[src/rtl/sat_accumulator_pkg.sv]
// Shared definitions for the saturating accumulator: FSM state encodings.
// Width-dependent clamp limits live in sat_step_adder, where WIDTH is known.
package sat_acc_defs;

    localparam logic [1:0] ST_IDLE = 2'd0;
    localparam logic [1:0] ST_ACC  = 2'd1;
    localparam logic [1:0] ST_DONE = 2'd2;

endpackage

[src/rtl/sat_step_adder.sv]
// One accumulation step: WIDTH-bit add of a and b with signed/unsigned overflow
// detection, clamped to the range limit unless wrap is set.
module sat_step_adder #(
    parameter int WIDTH = 32
) (
    input  logic [WIDTH-1:0] a,
    input  logic [WIDTH-1:0] b,
    input  logic             sig,
    input  logic             wrap,
    output logic [WIDTH-1:0] sum,
    output logic             po,
    output logic             no
);

    localparam logic [WIDTH-1:0] POS_MAX = {1'b0, {(WIDTH-1){1'b1}}};
    localparam logic [WIDTH-1:0] NEG_MAX = {1'b1, {(WIDTH-1){1'b0}}};
    localparam logic [WIDTH-1:0] UNS_MAX = {WIDTH{1'b1}};

    logic [WIDTH:0] raw;

    assign raw = {1'b0, a} + {1'b0, b};

    always_comb begin
        if (sig) begin
            po = !a[WIDTH-1] && !b[WIDTH-1] &&  raw[WIDTH-1];
            no =  a[WIDTH-1] &&  b[WIDTH-1] && !raw[WIDTH-1];
        end else begin
            po = raw[WIDTH];
            no = 1'b0;
        end
        sum = raw[WIDTH-1:0];
        // Flags are reported even in wrap mode; only the clamp is suppressed.
        if (!wrap) begin
            if (po) begin
                sum = sig ? POS_MAX : UNS_MAX;
            end else if (no) begin
                sum = NEG_MAX;
            end
        end
    end

endmodule

[src/rtl/sat_accumulator.sv]
// Streaming saturating accumulator with valid/ready on both sides.
// Optional macro SAT_ACC_WRAP_MODE_EN adds in_wrap for per-burst modular addition.
module sat_accumulator
    import sat_acc_defs::*;
#(
    parameter int WIDTH = 32,
    parameter int CNT_W = 8
) (
    input  logic             clk,
    input  logic             rst,
    input  logic             in_valid,
    output logic             in_ready,
    input  logic [WIDTH-1:0] in_data,
    input  logic             in_sig,
`ifdef SAT_ACC_WRAP_MODE_EN
    input  logic             in_wrap,
`endif
    input  logic             in_last,
    output logic             out_valid,
    input  logic             out_ready,
    output logic [WIDTH-1:0] out_data,
    output logic             out_po,
    output logic             out_no,
    output logic [CNT_W-1:0] out_cnt
);

    localparam logic [CNT_W-1:0] CNT_MAX = {CNT_W{1'b1}};

    logic [1:0]       state_reg, state_next;
    logic [WIDTH-1:0] acc_reg;
    logic             po_reg, no_reg, sig_reg;
    logic [CNT_W-1:0] cnt_reg, cnt_next;

    logic             accept, first_beat;
    logic [WIDTH-1:0] step_a, step_sum;
    logic             step_sig, step_wrap, step_po, step_no;

    assign in_ready   = (state_reg != ST_DONE) || out_ready;
    assign accept     = in_valid && in_ready;
    // Any beat accepted outside ACC opens a new burst (IDLE, or DONE on the pop cycle).
    assign first_beat = (state_reg != ST_ACC);

    assign step_a   = first_beat ? '0 : acc_reg;
    assign step_sig = first_beat ? in_sig : sig_reg;

`ifdef SAT_ACC_WRAP_MODE_EN
    logic wrap_reg;
    assign step_wrap = first_beat ? in_wrap : wrap_reg;

    always_ff @(posedge clk) begin
        if (rst) begin
            wrap_reg <= 1'b0;
        end else if (accept) begin
            wrap_reg <= step_wrap;
        end
    end
`else
    assign step_wrap = 1'b0;
`endif

    sat_step_adder #(.WIDTH(WIDTH)) u_step (
        .a    (step_a),
        .b    (in_data),
        .sig  (step_sig),
        .wrap (step_wrap),
        .sum  (step_sum),
        .po   (step_po),
        .no   (step_no)
    );

    always_comb begin
        if (first_beat) begin
            cnt_next = CNT_W'(1);
        end else if (cnt_reg == CNT_MAX) begin
            cnt_next = cnt_reg;
        end else begin
            cnt_next = cnt_reg + 1'b1;
        end
    end

    always_comb begin
        state_next = state_reg;
        case (state_reg)
            ST_IDLE, ST_ACC: begin
                if (accept) begin
                    state_next = in_last ? ST_DONE : ST_ACC;
                end
            end
            ST_DONE: begin
                if (accept) begin
                    state_next = in_last ? ST_DONE : ST_ACC;
                end else if (out_ready) begin
                    state_next = ST_IDLE;
                end
            end
            default: state_next = ST_IDLE;
        endcase
    end

    always_ff @(posedge clk) begin
        if (rst) begin
            state_reg <= ST_IDLE;
            acc_reg   <= '0;
            po_reg    <= 1'b0;
            no_reg    <= 1'b0;
            cnt_reg   <= '0;
            sig_reg   <= 1'b0;
        end else begin
            state_reg <= state_next;
            if (accept) begin
                acc_reg <= step_sum;
                po_reg  <= step_po || (!first_beat && po_reg);
                no_reg  <= step_no || (!first_beat && no_reg);
                cnt_reg <= cnt_next;
                sig_reg <= step_sig;
            end
        end
    end

    assign out_valid = (state_reg == ST_DONE);
    assign out_data  = acc_reg;
    assign out_po    = po_reg;
    assign out_no    = no_reg;
    assign out_cnt   = cnt_reg;

endmodule
[config.mk]
export PLATFORM = ihp-sg13g2
export DESIGN_NAME = sat_accumulator
export DESIGN_NICKNAME = d
export VERILOG_FILES = /design/src/rtl/sat_accumulator_pkg.sv /design/src/rtl/sat_step_adder.sv /design/src/rtl/sat_accumulator.sv
export SDC_FILE = /design/constraint.sdc
export NUM_CORES = 1
export LEC_CHECK = 0
export BUFFER_PORTS_ARGS = -buffer_cell sg13g2_buf_2
export CAP_MARGIN = 15
export CORE_ASPECT_RATIO = 0.6
export CORE_MARGIN = 17
export CORE_UTILIZATION = 35
export CTS_BUF_LIST = sg13g2_buf_8
export CTS_CLUSTER_SIZE = 6
export DETAILED_ROUTE_END_ITERATION = 12
export GPL_TIMING_DRIVEN = 0
export PLACE_DENSITY_LB_ADDON = 0.25
export SLEW_MARGIN = 15
export SYNTH_ARGS = -nofsm -noshare
export SYNTH_HDL_FRONTEND = slang
export SYNTH_SLANG_ARGS = --single-unit
[constraint.sdc]
create_clock -name clk -period 3.05 [get_ports clk]
set_input_delay 0 -clock clk [delete_from_list [all_inputs] [get_ports clk]]
set_output_delay 0 -clock clk [all_outputs]
set_load 0.05 [all_outputs]
[ihp-sg13g2_excerpts/config.mk]
# Some lines of ihp-sg13g2/config.mk
# The design's config.mk overrides what is set with ?=.
export DONT_USE_CELLS += \
sg13g2_lgcp_1 \
sg13g2_sighold \
sg13g2_slgcp_1 \
sg13g2_dfrbp_2
export CORE_MARGIN ?= 17.5
export PLACE_DENSITY ?= 0.65
export MIN_ROUTING_LAYER    ?= Metal2
export MAX_ROUTING_LAYER    ?= Metal5
[ihp-sg13g2_excerpts/tech.lef]
# Some lines of ihp-sg13g2/lef/sg13g2_tech.lef
LAYER Metal1
  TYPE ROUTING ;
  DIRECTION HORIZONTAL ;
  PITCH 0.42 ;
  WIDTH 0.16 ;
END Metal1
LAYER Metal2
  TYPE ROUTING ;
  DIRECTION VERTICAL ;
  PITCH 0.48 ;
  WIDTH 0.20 ;
END Metal2
LAYER Metal3
  TYPE ROUTING ;
  DIRECTION HORIZONTAL ;
  PITCH 0.42 ;
  WIDTH 0.20 ;
END Metal3
LAYER Metal4
  TYPE ROUTING ;
  DIRECTION VERTICAL ;
  PITCH 0.48 ;
  WIDTH 0.20 ;
END Metal4
LAYER Metal5
  TYPE ROUTING ;
  DIRECTION HORIZONTAL ;
  PITCH 0.42 ;
  WIDTH 0.20 ;
END Metal5
# Some lines of ihp-sg13g2/lef/sg13g2_stdcell.lef
SITE CoreSite
  CLASS CORE ;
  SIZE 0.48 BY 3.78 ;
END CoreSite
[ihp-sg13g2_excerpts/setRC.tcl]
# Some lines of ihp-sg13g2/setRC.tcl
# kohm/um and pF/um, for estimates until the routed wires are extracted.
set_layer_rc -layer Metal2 -resistance 2.53519E-03 -capacitance 1.69121E-04
set_layer_rc -layer Metal3 -resistance 1.54329E-03 -capacitance 1.82832E-04
set_layer_rc -layer Metal4 -resistance 6.31424E-04 -capacitance 1.66454E-04
set_layer_rc -layer Metal5 -resistance 6.84051E-04 -capacitance 8.57431E-05
set_wire_rc -signal -resistance 2.07259E-03 -capacitance 1.73072E-04
set_wire_rc -clock -resistance 2.48603E-03 -capacitance 1.44812E-04
[ihp-sg13g2_excerpts/cells.lib]
/* Parts of the Liberty data used for synthesis and timing (excerpt, values as in the source).
   Cells: for some kinds of gate, the type with the most total area after synthesis of run 1. Some
   cells of the worst setup path after layout of run 1 are included. Some of that path's arcs have
   their delay table, with only the index points near the path's slews and loads. Where several
   tables fit an arc's edges, the slowest sets its delay; tables that set no delay on this path are
   left out. Other cells, attributes and tables are omitted. */
/* ihp-sg13g2/lib/sg13g2_stdcell_typ_1p20V_25C.lib */
library (sg13g2_stdcell_typ_1p20V_25C) {
  delay_model : table_lookup;
  capacitive_load_unit (1,pf);
  leakage_power_unit : "1pW";
  time_unit : "1ns";
  voltage_unit : "1V";
  nom_temperature : 25;
  nom_voltage : 1.2;
  operating_conditions (sg13g2_stdcell_typ_1p20V_25C) {
    process : 1;
    temperature : 25;
    voltage : 1.2;
  }
  lu_table_template (TIMING_DELAY_7x7ds1) {
    variable_1 : input_net_transition;
    variable_2 : total_output_net_capacitance;
  }
  cell (sg13g2_a22oi_1) {
    area : 10.8486;
    pin (Y) {
      direction : "output";
      function : "!((A1*A2)+(B1*B2))";
      max_capacitance : 0.3;
      timing () {
        related_pin : "A1";
        timing_sense : negative_unate;
        timing_type : combinational;
        when : "(A2 * B1)";
        cell_fall (TIMING_DELAY_7x7ds1) {
          index_1 ("0.0966, 0.174");
          index_2 ("0.001, 0.0234, 0.039");
          values ( \
            "0.0760862, 0.181709, 0.246306", \
            "0.0964667, 0.219119, 0.286968" \
          );
        }
      }
    }
    pin (A1) {
      direction : "input";
      capacitance : 0.00310361;
    }
    pin (A2) {
      direction : "input";
      capacitance : 0.00309569;
    }
    pin (B1) {
      direction : "input";
      capacitance : 0.00303787;
    }
    pin (B2) {
      direction : "input";
      capacitance : 0.00301539;
    }
  }
  cell (sg13g2_and4_1) {
    area : 14.5152;
    pin (X) {
      direction : "output";
      function : "(A*B*C*D)";
      max_capacitance : 0.3;
      timing () {
        related_pin : "B";
        timing_sense : positive_unate;
        timing_type : combinational;
        cell_fall (TIMING_DELAY_7x7ds1) {
          index_1 ("0.174, 0.3294");
          index_2 ("0.001, 0.0234");
          values ( \
            "0.131452, 0.191854", \
            "0.167432, 0.231837" \
          );
        }
      }
    }
    pin (A) {
      direction : "input";
      capacitance : 0.00236977;
    }
    pin (B) {
      direction : "input";
      capacitance : 0.00249579;
    }
    pin (C) {
      direction : "input";
      capacitance : 0.00249119;
    }
    pin (D) {
      direction : "input";
      capacitance : 0.00249915;
    }
  }
  cell (sg13g2_buf_2) {
    area : 9.072;
    pin (X) {
      direction : "output";
      function : "A";
      max_capacitance : 0.6;
      timing () {
        related_pin : "A";
        timing_sense : positive_unate;
        timing_type : combinational;
        cell_rise (TIMING_DELAY_7x7ds1) {
          index_1 ("0.0186, 0.0966, 0.174, 0.3294");
          index_2 ("0.001, 0.0468, 0.078");
          values ( \
            "0.0560683, 0.126202, 0.169967", \
            "0.0935084, 0.164723, 0.20844", \
            "0.117733, 0.190429, 0.234213", \
            "0.152792, 0.229717, 0.272788" \
          );
        }
      }
    }
    pin (A) {
      direction : "input";
      capacitance : 0.00261926;
    }
  }
  cell (sg13g2_dfrbpq_1) {
    area : 48.9888;
    cell_leakage_power : 510.516;
    pin (Q) {
      direction : "output";
      function : "IQ";
      max_capacitance : 0.3;
    }
    pin (CLK) {
      direction : "input";
      capacitance : 0.00276968;
    }
    pin (D) {
      direction : "input";
      capacitance : 0.00141962;
    }
    pin (RESET_B) {
      direction : "input";
      capacitance : 0.00508666;
    }
    ff (IQ,IQN) {
      clear : "RESET_B'";
      clocked_on : "CLK";
      next_state : "D";
    }
  }
  cell (sg13g2_nand3_1) {
    area : 9.072;
    pin (Y) {
      direction : "output";
      function : "!(A*B*C)";
      max_capacitance : 0.3;
      timing () {
        related_pin : "A";
        timing_sense : negative_unate;
        timing_type : combinational;
        cell_rise (TIMING_DELAY_7x7ds1) {
          index_1 ("0.0966, 0.174");
          index_2 ("0.001, 0.0234");
          values ( \
            "0.0492942, 0.132368", \
            "0.0610425, 0.166523" \
          );
        }
      }
    }
    pin (A) {
      direction : "input";
      capacitance : 0.00287977;
    }
    pin (B) {
      direction : "input";
      capacitance : 0.00300949;
    }
    pin (C) {
      direction : "input";
      capacitance : 0.00297917;
    }
  }
  cell (sg13g2_o21ai_1) {
    area : 9.072;
    cell_leakage_power : 126.64;
    pin (Y) {
      direction : "output";
      function : "!((A1+A2)*B1)";
      max_capacitance : 0.3;
      timing () {
        related_pin : "A2";
        timing_sense : negative_unate;
        timing_type : combinational;
        cell_fall (TIMING_DELAY_7x7ds1) {
          index_1 ("0.0186, 0.0966");
          index_2 ("0.001, 0.0234");
          values ( \
            "0.0393224, 0.133673", \
            "0.0625656, 0.168741" \
          );
        }
      }
    }
    pin (A1) {
      direction : "input";
      capacitance : 0.00337155;
    }
    pin (A2) {
      direction : "input";
      capacitance : 0.0033406;
    }
    pin (B1) {
      direction : "input";
      capacitance : 0.00320963;
    }
  }
  cell (sg13g2_xnor2_1) {
    area : 14.5152;
    cell_leakage_power : 194.767;
    pin (Y) {
      direction : "output";
      function : "!(A^B)";
      max_capacitance : 0.3;
    }
    pin (A) {
      direction : "input";
      capacitance : 0.00562179;
    }
    pin (B) {
      direction : "input";
      capacitance : 0.00508831;
    }
  }
}
## After elaboration in Yosys (flattened, before gate mapping)

Cells that the tools add are included.

- Flip-flop bits (word level): 45
- Input port bits: 38
- Output and inout bits: 44
- Word-level logic and storage cells: 48

- Add/sub/neg operators: 2
- Equal/unequal tests: 8
- Muxes and demuxes: 14
- Reductions and logical operators: 18

Operators by type and width:

| operator | number |
|---|---|
| 2-to-1 mux 32 bit | 4 |
| adder 32 x 32 -> 33 bit | 1 |
| 2-to-1 mux 8 bit | 2 |
| adder 8 x 1 -> 8 bit, second input constant | 1 |
| equality test 8 bit, second input constant | 1 |
| 2-to-1 mux 2 bit | 4 |
| logical AND 1 bit | 7 |
| != test 2 bit, second input constant | 3 |
| zero test 1 bit | 4 |
| one-hot mux 2 bit (2 select lines) | 1 |
| AND reduction 2 bit | 2 |
| logical OR 1 bit | 3 |
| 2-to-1 mux 1 bit | 3 |
| != test 3 x 1 -> 1 bit, second input constant | 1 |
| equality test 2 x 1 -> 1 bit, second input constant | 1 |
| equality test 2 bit, second input constant | 1 |
| zero test 2 bit | 1 |
| != test 2 x 1 -> 1 bit, second input constant | 1 |
| OR reduction 2 bit | 1 |

## Logic depth before layout (Yosys ltp)

Gate-level depths: netlist of run 1.

- Word-level depth: 8
- Depth in mapped cells: 16
- Mapped depth without buffers: 11

## Modules after synthesis

A second synthesis of run 1 with hierarchy kept.

- Cells, all modules: 579
- Area, all modules: 7509.6 um^2

Modules (own cells, without submodules):

| module | times used | cells each | area an instance (um^2) | sequential area each (um^2) |
|---|---|---|---|---|
| sat_accumulator | 1 | 268 | 4138.6 | 2204.5 |
| sat_step_adder | 1 | 311 | 3371.0 | 0.0 |

## Worst setup path after synthesis of run 1

Ideal clock, no wire load.

- Path kind: flip-flop to flip-flop
- From: register acc_reg[8], in the netlist out_data[8]
- To: register acc_reg[27], in the netlist out_data[27]
- Setup time: 138 ps
- Arrival: 2093 ps
- Data required time: 2912 ps
- Setup slack: 818 ps
- Cell stages (with the launch flop): 16
- Path buffers: 5
- Clock period less this slack: 2232 ps
- Cell sequence: dfrbpq_1 > buf_1 > a21o_1 > a22oi_1 > a21o_1 > and4_1 > buf_1 > or4_1 > buf_4 > a221oi_1 > o21ai_1 > a21o_1 > and3_1 > buf_4 > buf_8 > a221oi_1

- Cells in the longest elaborated chain, start to end: 7
- Elaborated cells on any way between the ends: 9
- Those cells by class: add/sub: 1; mux: 5; reduce/logical: 3

RTL lines:

| what | RTL line | source |
|---|---|---|
| start, declared | sat_accumulator.sv:30 | `logic [WIDTH-1:0] acc_reg;` |
| start signal, assigned | sat_accumulator.sv:111 | `acc_reg <= step_sum;` |
| 2-to-1 mux 32 bit (*) | sat_accumulator.sv:43 | `assign step_a = first_beat ? '0 : acc_reg;` |
| adder 32 x 32 -> 33 bit (*) | sat_step_adder.sv:21 | `assign raw = {1'b0, a} + {1'b0, b};` |
| zero test 1 bit | sat_step_adder.sv:26 | `no = a[WIDTH-1] && b[WIDTH-1] && !raw[WIDTH-1];` |
| logical AND 1 bit | sat_step_adder.sv:26 |  |
| 2-to-1 mux 1 bit | sat_step_adder.sv:24 | `if (sig) begin` |
| 2-to-1 mux 32 bit | sat_step_adder.sv:36 | `end else if (no) begin` |
| 2-to-1 mux 32 bit (*) | sat_step_adder.sv:34 | `if (po) begin` |

Mark *: on every way between the ends. The rest lies on a longest branch, timed or not.
A chain may end at the register's enable or synchronous reset.

## Worst setup path after layout of run 1

- From: register acc_reg[1], in the netlist out_data[1]
- To: register acc_reg[4], in the netlist out_data[4]

Same word-level chain as after synthesis.

## The excerpt's cells in the synthesized netlist of run 1

Cells by type:

| cell | number | area of all instances (um^2) |
|---|---|---|
| dfrbpq_1 | 45 | 2204.5 |
| o21ai_1 | 74 | 671.3 |
| xnor2_1 | 46 | 667.7 |
| nand3_1 | 33 | 299.4 |
| a22oi_1 | 22 | 238.7 |
| buf_2 | 5 | 45.4 |
| and4_1 | 1 | 14.5 |
| other types (25) | 509 | 4653.9 |
| all cells | 735 | 8795.4 |

## Worst setup path after layout of run 1, arc by arc

With extracted wires. A load is pins plus wire; the timer also models wire resistance, so a delay can differ from the table's value at that load.

- Path kind: flip-flop to flip-flop
- Launch clock arrival: 0.1755 ns

Arc by arc:

| cell | pins | edge in and out | input wire delay (ns) | slew at the input (ns) | output load (pF) | arc delay (ns) | output arrival (ns) |
|---|---|---|---|---|---|---|---|
| dfrbpq_1 | CLK -> Q | rise -> rise | 0.0000 | 0.0324 | 0.0238 | 0.2293 | 0.4048 |
| a22oi_1 | A1 -> Y | rise -> fall | 0.0004 | 0.1028 | 0.0084 | 0.1132 | 0.5184 |
| o21ai_1 | A2 -> Y | fall -> rise | 0.0001 | 0.0831 | 0.0150 | 0.1848 | 0.7033 |
| nand3_1 | A -> Y | rise -> fall | 0.0002 | 0.1804 | 0.0315 | 0.3036 | 1.0071 |
| and4_1 | B -> X | fall -> fall | 0.0012 | 0.2842 | 0.0031 | 0.1629 | 1.1713 |
| buf_1 | A -> X | fall -> fall | 0.0000 | 0.0310 | 0.0271 | 0.1213 | 1.2926 |
| or4_1 | A -> X | fall -> fall | 0.0004 | 0.0899 | 0.0043 | 0.2230 | 1.5160 |
| buf_4 | A -> X | fall -> fall | 0.0000 | 0.0469 | 0.0365 | 0.1005 | 1.6165 |
| a221oi_1 | A2 -> Y | fall -> rise | 0.0004 | 0.0419 | 0.0046 | 0.1600 | 1.7768 |
| buf_2 | A -> X | rise -> rise | 0.0000 | 0.1284 | 0.0185 | 0.1307 | 1.9076 |
| o21ai_1 | A2 -> Y | rise -> fall | 0.0004 | 0.0509 | 0.0126 | 0.1000 | 2.0080 |
| nand3_1 | A -> Y | fall -> rise | 0.0001 | 0.1002 | 0.0038 | 0.0604 | 2.0685 |
| buf_2 | A -> X | rise -> rise | 0.0000 | 0.0466 | 0.0480 | 0.1413 | 2.2098 |
| buf_2 | A -> X | rise -> rise | 0.0007 | 0.1046 | 0.0226 | 0.1296 | 2.3401 |
| buf_1 | A -> X | rise -> rise | 0.0003 | 0.0579 | 0.0583 | 0.2289 | 2.5693 |
| nand2_1 | A -> Y | rise -> fall | 0.0023 | 0.2418 | 0.0039 | 0.0930 | 2.6646 |
| a221oi_1 | B2 -> Y | fall -> rise | 0.0000 | 0.0694 | 0.0058 | 0.1690 | 2.8336 |

- Arrival: 2.8337 ns
- Data required time: 3.0750 ns
- Setup slack: 0.2413 ns

==> results of run 1 <==
## Yosys cell counts, types with 22 or more instances
cell	instances	share of area, %
nand3_1	33	3.4
a21oi_1	54	5.6
o21ai_1	74	7.6
nor3_1	25	2.6
dfrbpq_1	45	25
nor2_1	59	4.9
a221oi_1	36	5.9
nand2_1	81	6.7
a22oi_1	22	2.7
inv_1	51	3.2
and2_1	22	2.3
buf_1	58	4.8
nor2b_1	26	2.7
xnor2_1	46	7.6
## layer usage
metal	wire (µm)	vias up	track usage [%]
Metal4	411	13	0.07296
Metal5	254	-	0.1920
Metal2	10270	2517	16.73
Metal1	-	2846	-
Metal3	13490	118	17.52
## worst max-delay path by stage
stage | to | slack, ns | from | cells after the start
after global routing | out_data[8] | 0.05 | state_reg[1] | 19
after CTS | out_data[8] | 0.03 | state_reg[0] | 18
after global placement | out_data[9] | 0.36 | out_data[1] | 13
after detailed placement | out_data[5] | 0.006 | state_reg[0] | 17
final | out_data[4] | 0.24 | out_data[1] | 16
after floorplan | out_data[27] | 0.82 | out_data[8] | 15
## per-stage QoR
stage          cell area (µm²)  total power [mW]
3_5_place_dp              9983             1.323
6_report                 10290             1.726
2_1_floorplan             9116             1.182
3_3_place_gp              9714             1.303
5_1_grt                  10290             1.808
4_1_cts                  10250             1.729
## kinds of logic after synthesis
logic type / share of synthesized area (%)
other: 0.08252
AOI/OAI and AO/OA: 24.77
and+or+nand+nor: 29.31
DFF: 25.06
xor gates and xnor gates: 9.407
muxes: 1.238
buffers and inverters: 10.13
## critical path, delay by kind of cell, from the launching register on
family / cells / cell delay (ns)
DFF: 1 / 0.23
and+or+nand+nor: 5 / 0.83
AOI/OAI and AO/OA: 5 / 0.72
buffers and inverters: 6 / 0.85
## final cells by class
cell class | count | area share, %
plain buffers | 70 | 5.962
repair buffers | 109 | 9.155
tie cells | 45 | 3.175
flip-flops and latches | 45 | 21.43
multi-input cells | 568 | 55.35
clock inverters | 3 | 0.1588
inverters | 51 | 2.699
clock buffers | 9 | 2.064
## power by group through the flow
stage / clock network (mW) / registers (mW) / logic (mW)
2_1_floorplan: 0 / 0.923 / 0.260
4_1_cts: 0.410 / 0.863 / 0.456
3_3_place_gp: 0 / 0.870 / 0.433
6_report: 0.399 / 0.863 / 0.464
3_5_place_dp: 0 / 0.870 / 0.452
5_1_grt: 0.435 / 0.866 / 0.507
## timing repair
action / 4_1_cts / 5_1_grt
setup endpoints to repair: 1 / 27
endpoints found under the hold margin: 2 / 0
pin swaps: 0 / 1
hold buffers: 2 / 0
setup buffers: 0 / 4
gates resized for setup: 1 / 5
==> run metrics, run 1 <==
Clock Power Share 23.1%; fill count 1584; R2R depth 16; post-synthesis register bit count 45; # Taps 0; Reg power frac 50.0%; Placed Cells 882; logic gate share of total power 26.9%; reg2reg end out_data[4]; worst-path fanout max 8; Worst EP arrival 2.83 ns; Syn Area/Cell 11.97 µm²; DP Worst Slack 0.006147 ns; drt wl/cell 27.14 µm; post-route setup TNS 0 ns; Syn. warnings 1; Via Count 5494; ys flop type dfrbpq_1; die height 156.8 µm; Sw Ratio 28.93%; final hold vios 0; CTS Buf Count 9; RSZ-0062 raised after global routing false; outcome complete, no violations; worst r2r src out_data[1]; first-iteration detailed-routing DRC count 327; TritonRoute pass-1 iters 4; Die Area 37420 µm²; Rows 31; Hold Path Origin in_sig; number of global-route vias before repair 5657; initial antenna violation count 0; final worst path period share 92.09%; Die X 238.7 µm; first-pass GRT wire length 37280 µm; Non-Filler Instances 900; final slew viol count 0; largest net degree at the start of global routing 9; initial core utilization 36.80%; Clock Root Buffer buf_8; final worst slack 0.2413 ns; WL final 24420 µm; I/O pin cnt 82; Synth Instances 735; worst hold path type primary input to register; Cell Int Power 1.225 mW; Cells on Worst Hold Path 3; Worst Tran Pin Value 0.4035 ns; P per Cell Area 167.8 nW/µm²; CP Cell Sequence a22oi_1, o21ai_1, nand3_1, and4_1, buf_1, or4_1, buf_4, a221oi_1, buf_2, o21ai_1, nand3_1, buf_2, buf_2, buf_1, nand2_1, a221oi_1; IO buf count 66; CP required 3.07 ns; Setup Skew 0.007267 ns; multi-input logic area 5694 µm²; clock latency on the worst-skew pair 0.18 ns; Via density 6.104; Achievable Freq 356.0 MHz; Worst Hold Endpoint sig_reg; final core occ 43.03%; H-tree depth 3; critical path class register to register; CTS clk-pin slew, worst paths 0.04 ns; Final min period 2.809 ns; sw power 0.4993 mW; share of layout cells above drive strength 1 10.67%; Area growth syn-to-layout 16.93%; area of the core 23900 µm²; Remaining Overflow, GRT 0; Max Cap Violations 0; CTS Buffer Depth 2; GRT Util Overall 8.697%; Nets 937; Final ANT Viol Nets 0; Post-Syn Area 8796 µm²; Pleak 880.6 nW; Slowest-stage cell, CP nand3_1; highest-count cells in the layout ignoring fill and taps buf_1, nand2_1, buf_2, o21ai_1, nor2_1; number of flip-flops in the largest register 32; CP Launch Type register; CTS Sinks 45; drc violations 0; commonest non-fill, non-tap cell in the layout buf_1; placer congestion estimate 0.5171; R2R setup slack 0.24 ns; Detailed Place HPWL 20140 µm; CTS tree built; sequential share of the synthesized area 25.06%; Max IR drop VDD 2.901 mV; Worst slew margin 83.91%; Hold WS 0.02012 ns; Worst path max stage delay 0.30 ns; max-fanout violation count 0; critical path's most frequent cell buf_2; FF+latch area 2205 µm²; Unique masters post-synth 32; CP endpoint kind register; diode count 0; final setup fails 0
Power figures use the tool's default switching activity.
==> inputs of run 2 (changes only) <==
- CORE_MARGIN: 17 -> 22
- SETUP_SLACK_MARGIN: unset -> 0.4
==> run 2 against run 1 <==
Effect of this change:
- clock-buffer cell count is the same
- combinational power grew 2%
- critical path depth grew 2
- worst hold slack gained 0.0012 ns
- critical path type unchanged
- largest power group unchanged
==> run metrics, run 2 (same netlist as run 1, synthesis figures left out) <==
Nets 949 (was 937); R2R depth 18 (was 16); Pleak 921.7 nW (was 880.6 nW); final worst path period share 83.03% (was 92.09%); Placement Cell Area 9983 µm² (unchanged); Worst Tran Pin Value 0.3875 ns (was 0.4035 ns); Rows 32 (was 31); Max IR drop VDD 1.524 mV (was 2.901 mV); post-route setup TNS 0 ns (unchanged); Detailed Place HPWL 20670 µm (was 20140 µm); drc violations 0 (unchanged); worst hold path type primary input to register (unchanged); Worst slew margin 84.54% (was 83.91%); first-pass GRT wire length 37450 µm (was 37280 µm); Via Count 5533 (was 5494); final worst slack 0.5174 ns (was 0.2413 ns); outcome complete, no violations (unchanged); P per Cell Area 166.1 nW/µm² (was 167.8 nW/µm²); FF+latch area 2208 µm² (was 2205 µm²); final setup fails 0 (unchanged); TritonRoute pass-1 iters 4 (unchanged); Cells on Worst Hold Path 3 (unchanged); die height 166.8 µm (was 156.8 µm); Hold Path Origin in_last (was in_sig); initial antenna violation count 0 (unchanged); fill count 1659 (was 1584); CTS Sinks 45 (unchanged); Die Area 41480 µm² (was 37420 µm²); clock latency on the worst-skew pair 0.19 ns (was 0.18 ns); area of the core 24730 µm² (was 23900 µm²); placer congestion estimate 0.5227 (was 0.5171); Die X 248.7 µm (was 238.7 µm); I/O pin cnt 82 (unchanged); WL final 24980 µm (was 24420 µm); reg2reg end out_data[27] (was out_data[4]); CTS Buffer Depth 2 (unchanged); worst r2r src state_reg[0] (was out_data[1]); RSZ-0062 raised after global routing false (unchanged); worst-path fanout max 8 (unchanged); commonest non-fill, non-tap cell in the layout buf_1 (unchanged); final slew viol count 0 (unchanged); H-tree depth 3 (unchanged); Worst Hold Endpoint state_reg[1] (was sig_reg); critical path class register to register (unchanged); max-fanout violation count 0 (unchanged); initial core utilization 35.56% (was 36.80%); Setup Skew 0.008212 ns (was 0.007267 ns); CP Launch Type register (unchanged); CTS clk-pin slew, worst paths 0.03 ns (was 0.04 ns); highest-count cells in the layout ignoring fill and taps buf_1, nand2_1, buf_2, o21ai_1, nor2_1 (unchanged); Pwr Total 1.737 mW (was 1.726 mW); DP Worst Slack 0.04385 ns (was 0.006147 ns); Final ANT Viol Nets 0 (unchanged); number of global-route vias before repair 5596 (was 5657); Via density 6.067 (was 6.104); largest net degree at the start of global routing 9 (unchanged); Clock Root Buffer buf_8 (unchanged); Max Cap Violations 0 (unchanged); Worst EP arrival 2.56 ns (was 2.83 ns); CP required 3.07 ns (about the same); first-iteration detailed-routing DRC count 288 (was 327); CTS Buf Count 9 (unchanged); drt wl/cell 27.39 µm (was 27.14 µm); CP endpoint kind register (unchanged); multi-input logic area 5699 µm² (was 5694 µm²); R2R setup slack 0.52 ns (was 0.24 ns); Achievable Freq 394.9 MHz (was 356.0 MHz); final core occ 42.28% (was 43.03%); Area growth syn-to-layout 18.87% (was 16.93%); final hold vios 0 (unchanged); number of flip-flops in the largest register 32 (unchanged); Final min period 2.533 ns (was 2.809 ns); CTS tree built (unchanged); GRT Util Overall 7.894% (was 8.697%); Remaining Overflow, GRT 0 (unchanged); # Taps 0 (unchanged); IO buf count 66 (unchanged); share of layout cells above drive strength 1 11.62% (was 10.67%); design area 10460 µm² (was 10290 µm²); diode count 0 (unchanged)
-- run 2: routing by layer --
layer | wire (µm) | track usage, % | vias up
Metal4 | 789 | 0.2738 | 11
Metal2 | 10200 | 14.65 | 2508
Metal5 | 260 | 0.2332 | -
Metal1 | - | - | 2875
Metal3 | 13740 | 16.13 | 139
-- run 2: layout make-up --
cell class | instances | share of cell area, %
sequential | 45 | 21.12
buffer | 70 | 6.108
multi-input combinational | 568 | 54.50
timing repair buffer | 121 | 10.31
inverter | 51 | 2.655
clock inverter | 3 | 0.1562
tie | 45 | 3.123
clock buffer | 9 | 2.030
-- run 2: repair_timing --
item                                   CTS  global route
hold buffers                             1             0
gates resized for setup                 10            15
setup buffers                            6            11
setup endpoints to repair               33            28
endpoints found under the hold margin    1             0
gates cloned                             0             0
pin swaps                                4            12
-- run 2: worst max-delay path, stage by stage, from the launching register on --
cell	delay [ns]
dfrbpq_2	0.19
buf_8	0.07
nand2b_1	0.08
buf_2	0.12
buf_4	0.12
or3_1	0.18
and4_1	0.10
buf_1	0.11
or4_1	0.24
buf_8	0.09
a221oi_1	0.14
buf_2	0.12
o21ai_1	0.10
a21o_1	0.17
and3_1	0.12
buf_8	0.09
buf_8	0.08
buf_4	0.09
a221oi_1	0.16
-- run 2: power breakdown --
group	internal [mW]	switching (mW)	total, mW
registers	0.843	0.0201	0.863
clock network	0.220	0.180	0.402
logic	0.168	0.304	0.472
-- run 2: through the flow --
step	hold slack, ns	cells
final	0.02130	912
after global placement	0.2008	845
after global routing	0.006336	912
after floorplan	0.1093	779
after CTS	0.005303	901
after detailed placement	0.1978	882
-- run 2: worst max-delay path by stage --
stage,start,endpoint,cells past startpoint
2_1_floorplan,out_data[8],out_data[27],15
3_3_place_gp,out_data[1],out_data[29],13
3_5_place_dp,state_reg[0],out_data[5],18
4_1_cts,state_reg[0],out_data[5],16
5_1_grt,state_reg[0],out_data[27],18
6_report,state_reg[0],out_data[27],18
==> inputs of run 3 (changes only) <==
- clock period: 3.05 -> 2.4 ns (I/O delays scaled with it)
==> run 3 against run 2 <==
Effect of this change:
- clock-buffer cell count unchanged
- clock skew about the same
- power increased by 31%
- sequential power up 27%
- die area unchanged
- global-route usage grew 0.17 points
- final cell count up 3.2%
- sequential share of layout area down 1.5 points
- design area increased by 8.1%
- critical path depth did not move
- largest cell class unchanged
- core utilization increased by 3.4 points
- fmax up 6.9%
==> run metrics, run 3 (same netlist as run 1, synthesis figures left out) <==
Worst EP arrival 2.40 ns (was 2.56 ns); commonest non-fill, non-tap cell in the layout buf_1 (unchanged); FF+latch area 2217 µm² (was 2208 µm²); number of global-route vias before repair 5757 (was 5596); Max IR drop VDD 3.502 mV (was 1.524 mV); largest net degree at the start of global routing 9 (unchanged); CTS clk-pin slew, worst paths 0.03 ns (about the same); IO buf count 66 (unchanged); die height 166.8 µm (unchanged); # Taps 0 (unchanged); TritonRoute pass-1 iters 5 (was 4); Detailed Place HPWL 20440 µm (was 20670 µm); P per Cell Area 201.5 nW/µm² (was 166.1 nW/µm²); CTS Buf Count 9 (unchanged); final worst path period share 98.75% (was 83.03%); Rows 32 (unchanged); Worst Tran Pin Value 0.3329 ns (was 0.3875 ns); Via Count 5689 (was 5533); Clock Root Buffer buf_8 (unchanged); CTS Sinks 45 (unchanged); Worst slew margin 86.72% (was 84.54%); top routing layer used Metal5 (unchanged); Pleak 893.5 nW (was 921.7 nW); initial core utilization 35.56% (unchanged); Setup Skew 0.008142 ns (was 0.008212 ns); H-tree depth 3 (unchanged); Clock Power Share 22.8% (was 23.1%); post-route setup TNS 0 ns (unchanged); routed wl Metal3 13970 µm (was 13740 µm); Die Area 41480 µm² (unchanged); area of the core 24730 µm² (unchanged); Placement Cell Area 10000 µm² (was 9983 µm²); Reg power frac 48.2% (was 49.7%); logic gate share of total power 28.9% (was 27.2%); first-iteration detailed-routing DRC count 273 (was 288); Via density 6.046 (was 6.067); CP required 2.43 ns (was 3.07 ns); Cell Int Power 1.614 mW (was 1.231 mW); Remaining Overflow, GRT 0 (unchanged); drt wl/cell 27.28 µm (was 27.39 µm); GRT Util Overall 8.067% (was 7.894%); Nets 975 (was 949); worst-path fanout max 8 (unchanged); final setup fails 0 (unchanged); Final ANT Viol Nets 0 (unchanged); Hold Path Origin in_valid (was in_last); I/O pin cnt 82 (unchanged); fill count 1578 (was 1659); final slew viol count 0 (unchanged); max-fanout violation count 0 (unchanged); Sw Ratio 29.09% (was 29.03%); worst hold path type primary input to register (unchanged); highest-count cells in the layout ignoring fill and taps buf_1, buf_2, nand2_1, o21ai_1, nor2_1 (was buf_1, nand2_1, buf_2, o21ai_1, nor2_1); multi-input logic area 5793 µm² (was 5699 µm²); Metal4 wire length 803 µm (was 789 µm); CP Launch Type register (unchanged); Achievable Freq 422.0 MHz (was 394.9 MHz); design area 11310 µm² (was 10460 µm²); wl on Metal2 10880 µm (was 10200 µm); Worst setup startpoint state_reg[1] (was state_reg[0]); first-pass GRT wire length 38400 µm (was 37450 µm); Area growth syn-to-layout 28.53% (was 18.87%); critical path class register to register (unchanged); final hold vios 0 (unchanged); diode count 0 (unchanged); RSZ-0062 raised after global routing true (was false); WL final 25680 µm (was 24980 µm); CTS Buffer Depth 2 (unchanged); drc violations 0 (unchanged); CP endpoint kind register (unchanged); share of layout cells above drive strength 1 16.47% (was 11.62%); Max Cap Violations 0 (unchanged); number of flip-flops in the largest register 32 (unchanged); worst r2r src state_reg[1] (was state_reg[0]); Die X 248.7 µm (unchanged); sw power 0.6626 mW (was 0.5042 mW); CTS tree built (unchanged); initial antenna violation count 0 (unchanged); placer congestion estimate 0.5174 (was 0.5227); outcome complete, no violations (unchanged); Final min period 2.370 ns (was 2.533 ns); clock latency on the worst-skew pair 0.18 ns (was 0.19 ns)
-- run 3: repair_timing --
action / 4_1_cts / 5_1_grt
pin swaps: 33 / 23
endpoints found under the hold margin: 2 / 1
gates resized for setup: 74 / 26
endpoints found under the setup margin: 43 / 43
setup buffers: 34 / 7
hold buffers: 2 / 1
-- run 3: power groups by stage --
stage | Clock [mW] | Combinational, mW | Sequential [mW]
floorplan | 0 | 0.331 | 1.18
global placement | 0 | 0.553 | 1.11
detailed placement | 0 | 0.578 | 1.11
CTS | 0.533 | 0.633 | 1.10
global route | 0.561 | 0.711 | 1.10
finish | 0.520 | 0.658 | 1.10
-- run 3: cell type report --
cell class                 count  share of cell area (%)
buffer                        70                   7.142
clock buffer                   9                   1.878
clock inverter                 6                  0.2889
inverter                      51                   2.455
multi-input combinational    568                   51.24
sequential                    45                   19.61
tie                           45                   2.889
timing repair buffer         147                   14.49
-- run 3: path summary, 6_finish.rpt --
kind / to / slack, ns / cells after the start
worst max-delay path: out_data[8] / 0.03 / 18
worst min-delay path: state_reg[1] / 0.03 / 3
worst max register to register: out_data[8] / 0.03 / 18
worst min register to register: out_cnt[7] / 0.31 / 2
-- run 3: through the flow --
step / hold WS, ns / instances / power (mW) / util (%) / worst slack (ns)
global placement: 0.2003 / 845 / 1.660 / 39.36 / -0.2973
CTS: 0.001192 / 933 / 2.264 / 44.76 / 0.004840
finish: 0.02878 / 941 / 2.278 / 45.71 / 0.03008
global route: 0.03079 / 941 / 2.375 / 45.71 / -0.09885
floorplan: 0.1093 / 779 / 1.506 / - / 0.2536
detailed placement: 0.1958 / 882 / 1.686 / 40.44 / -0.7937
-- run 3: critical path: stages (launching register included) --
cell      delay, ns
dfrbpq_2       0.20
nand2b_2       0.13
buf_1          0.09
nor3_2         0.11
nand3_1        0.10
buf_4          0.11
and4_1         0.11
buf_8          0.08
or4_1          0.22
buf_8          0.09
a221oi_1       0.15
buf_2          0.13
o21ai_1        0.08
a21o_1         0.14
and3_1         0.10
buf_8          0.09
buf_16         0.08
buf_16         0.07
a221oi_1       0.14
-- run 3: routing by layer --
metal   track usage, %  vias to the layer above
Metal2           15.49                     2612
Metal4          0.3159                        2
Metal5               0                        -
Metal3           16.29                      146
Metal1               -                     2929
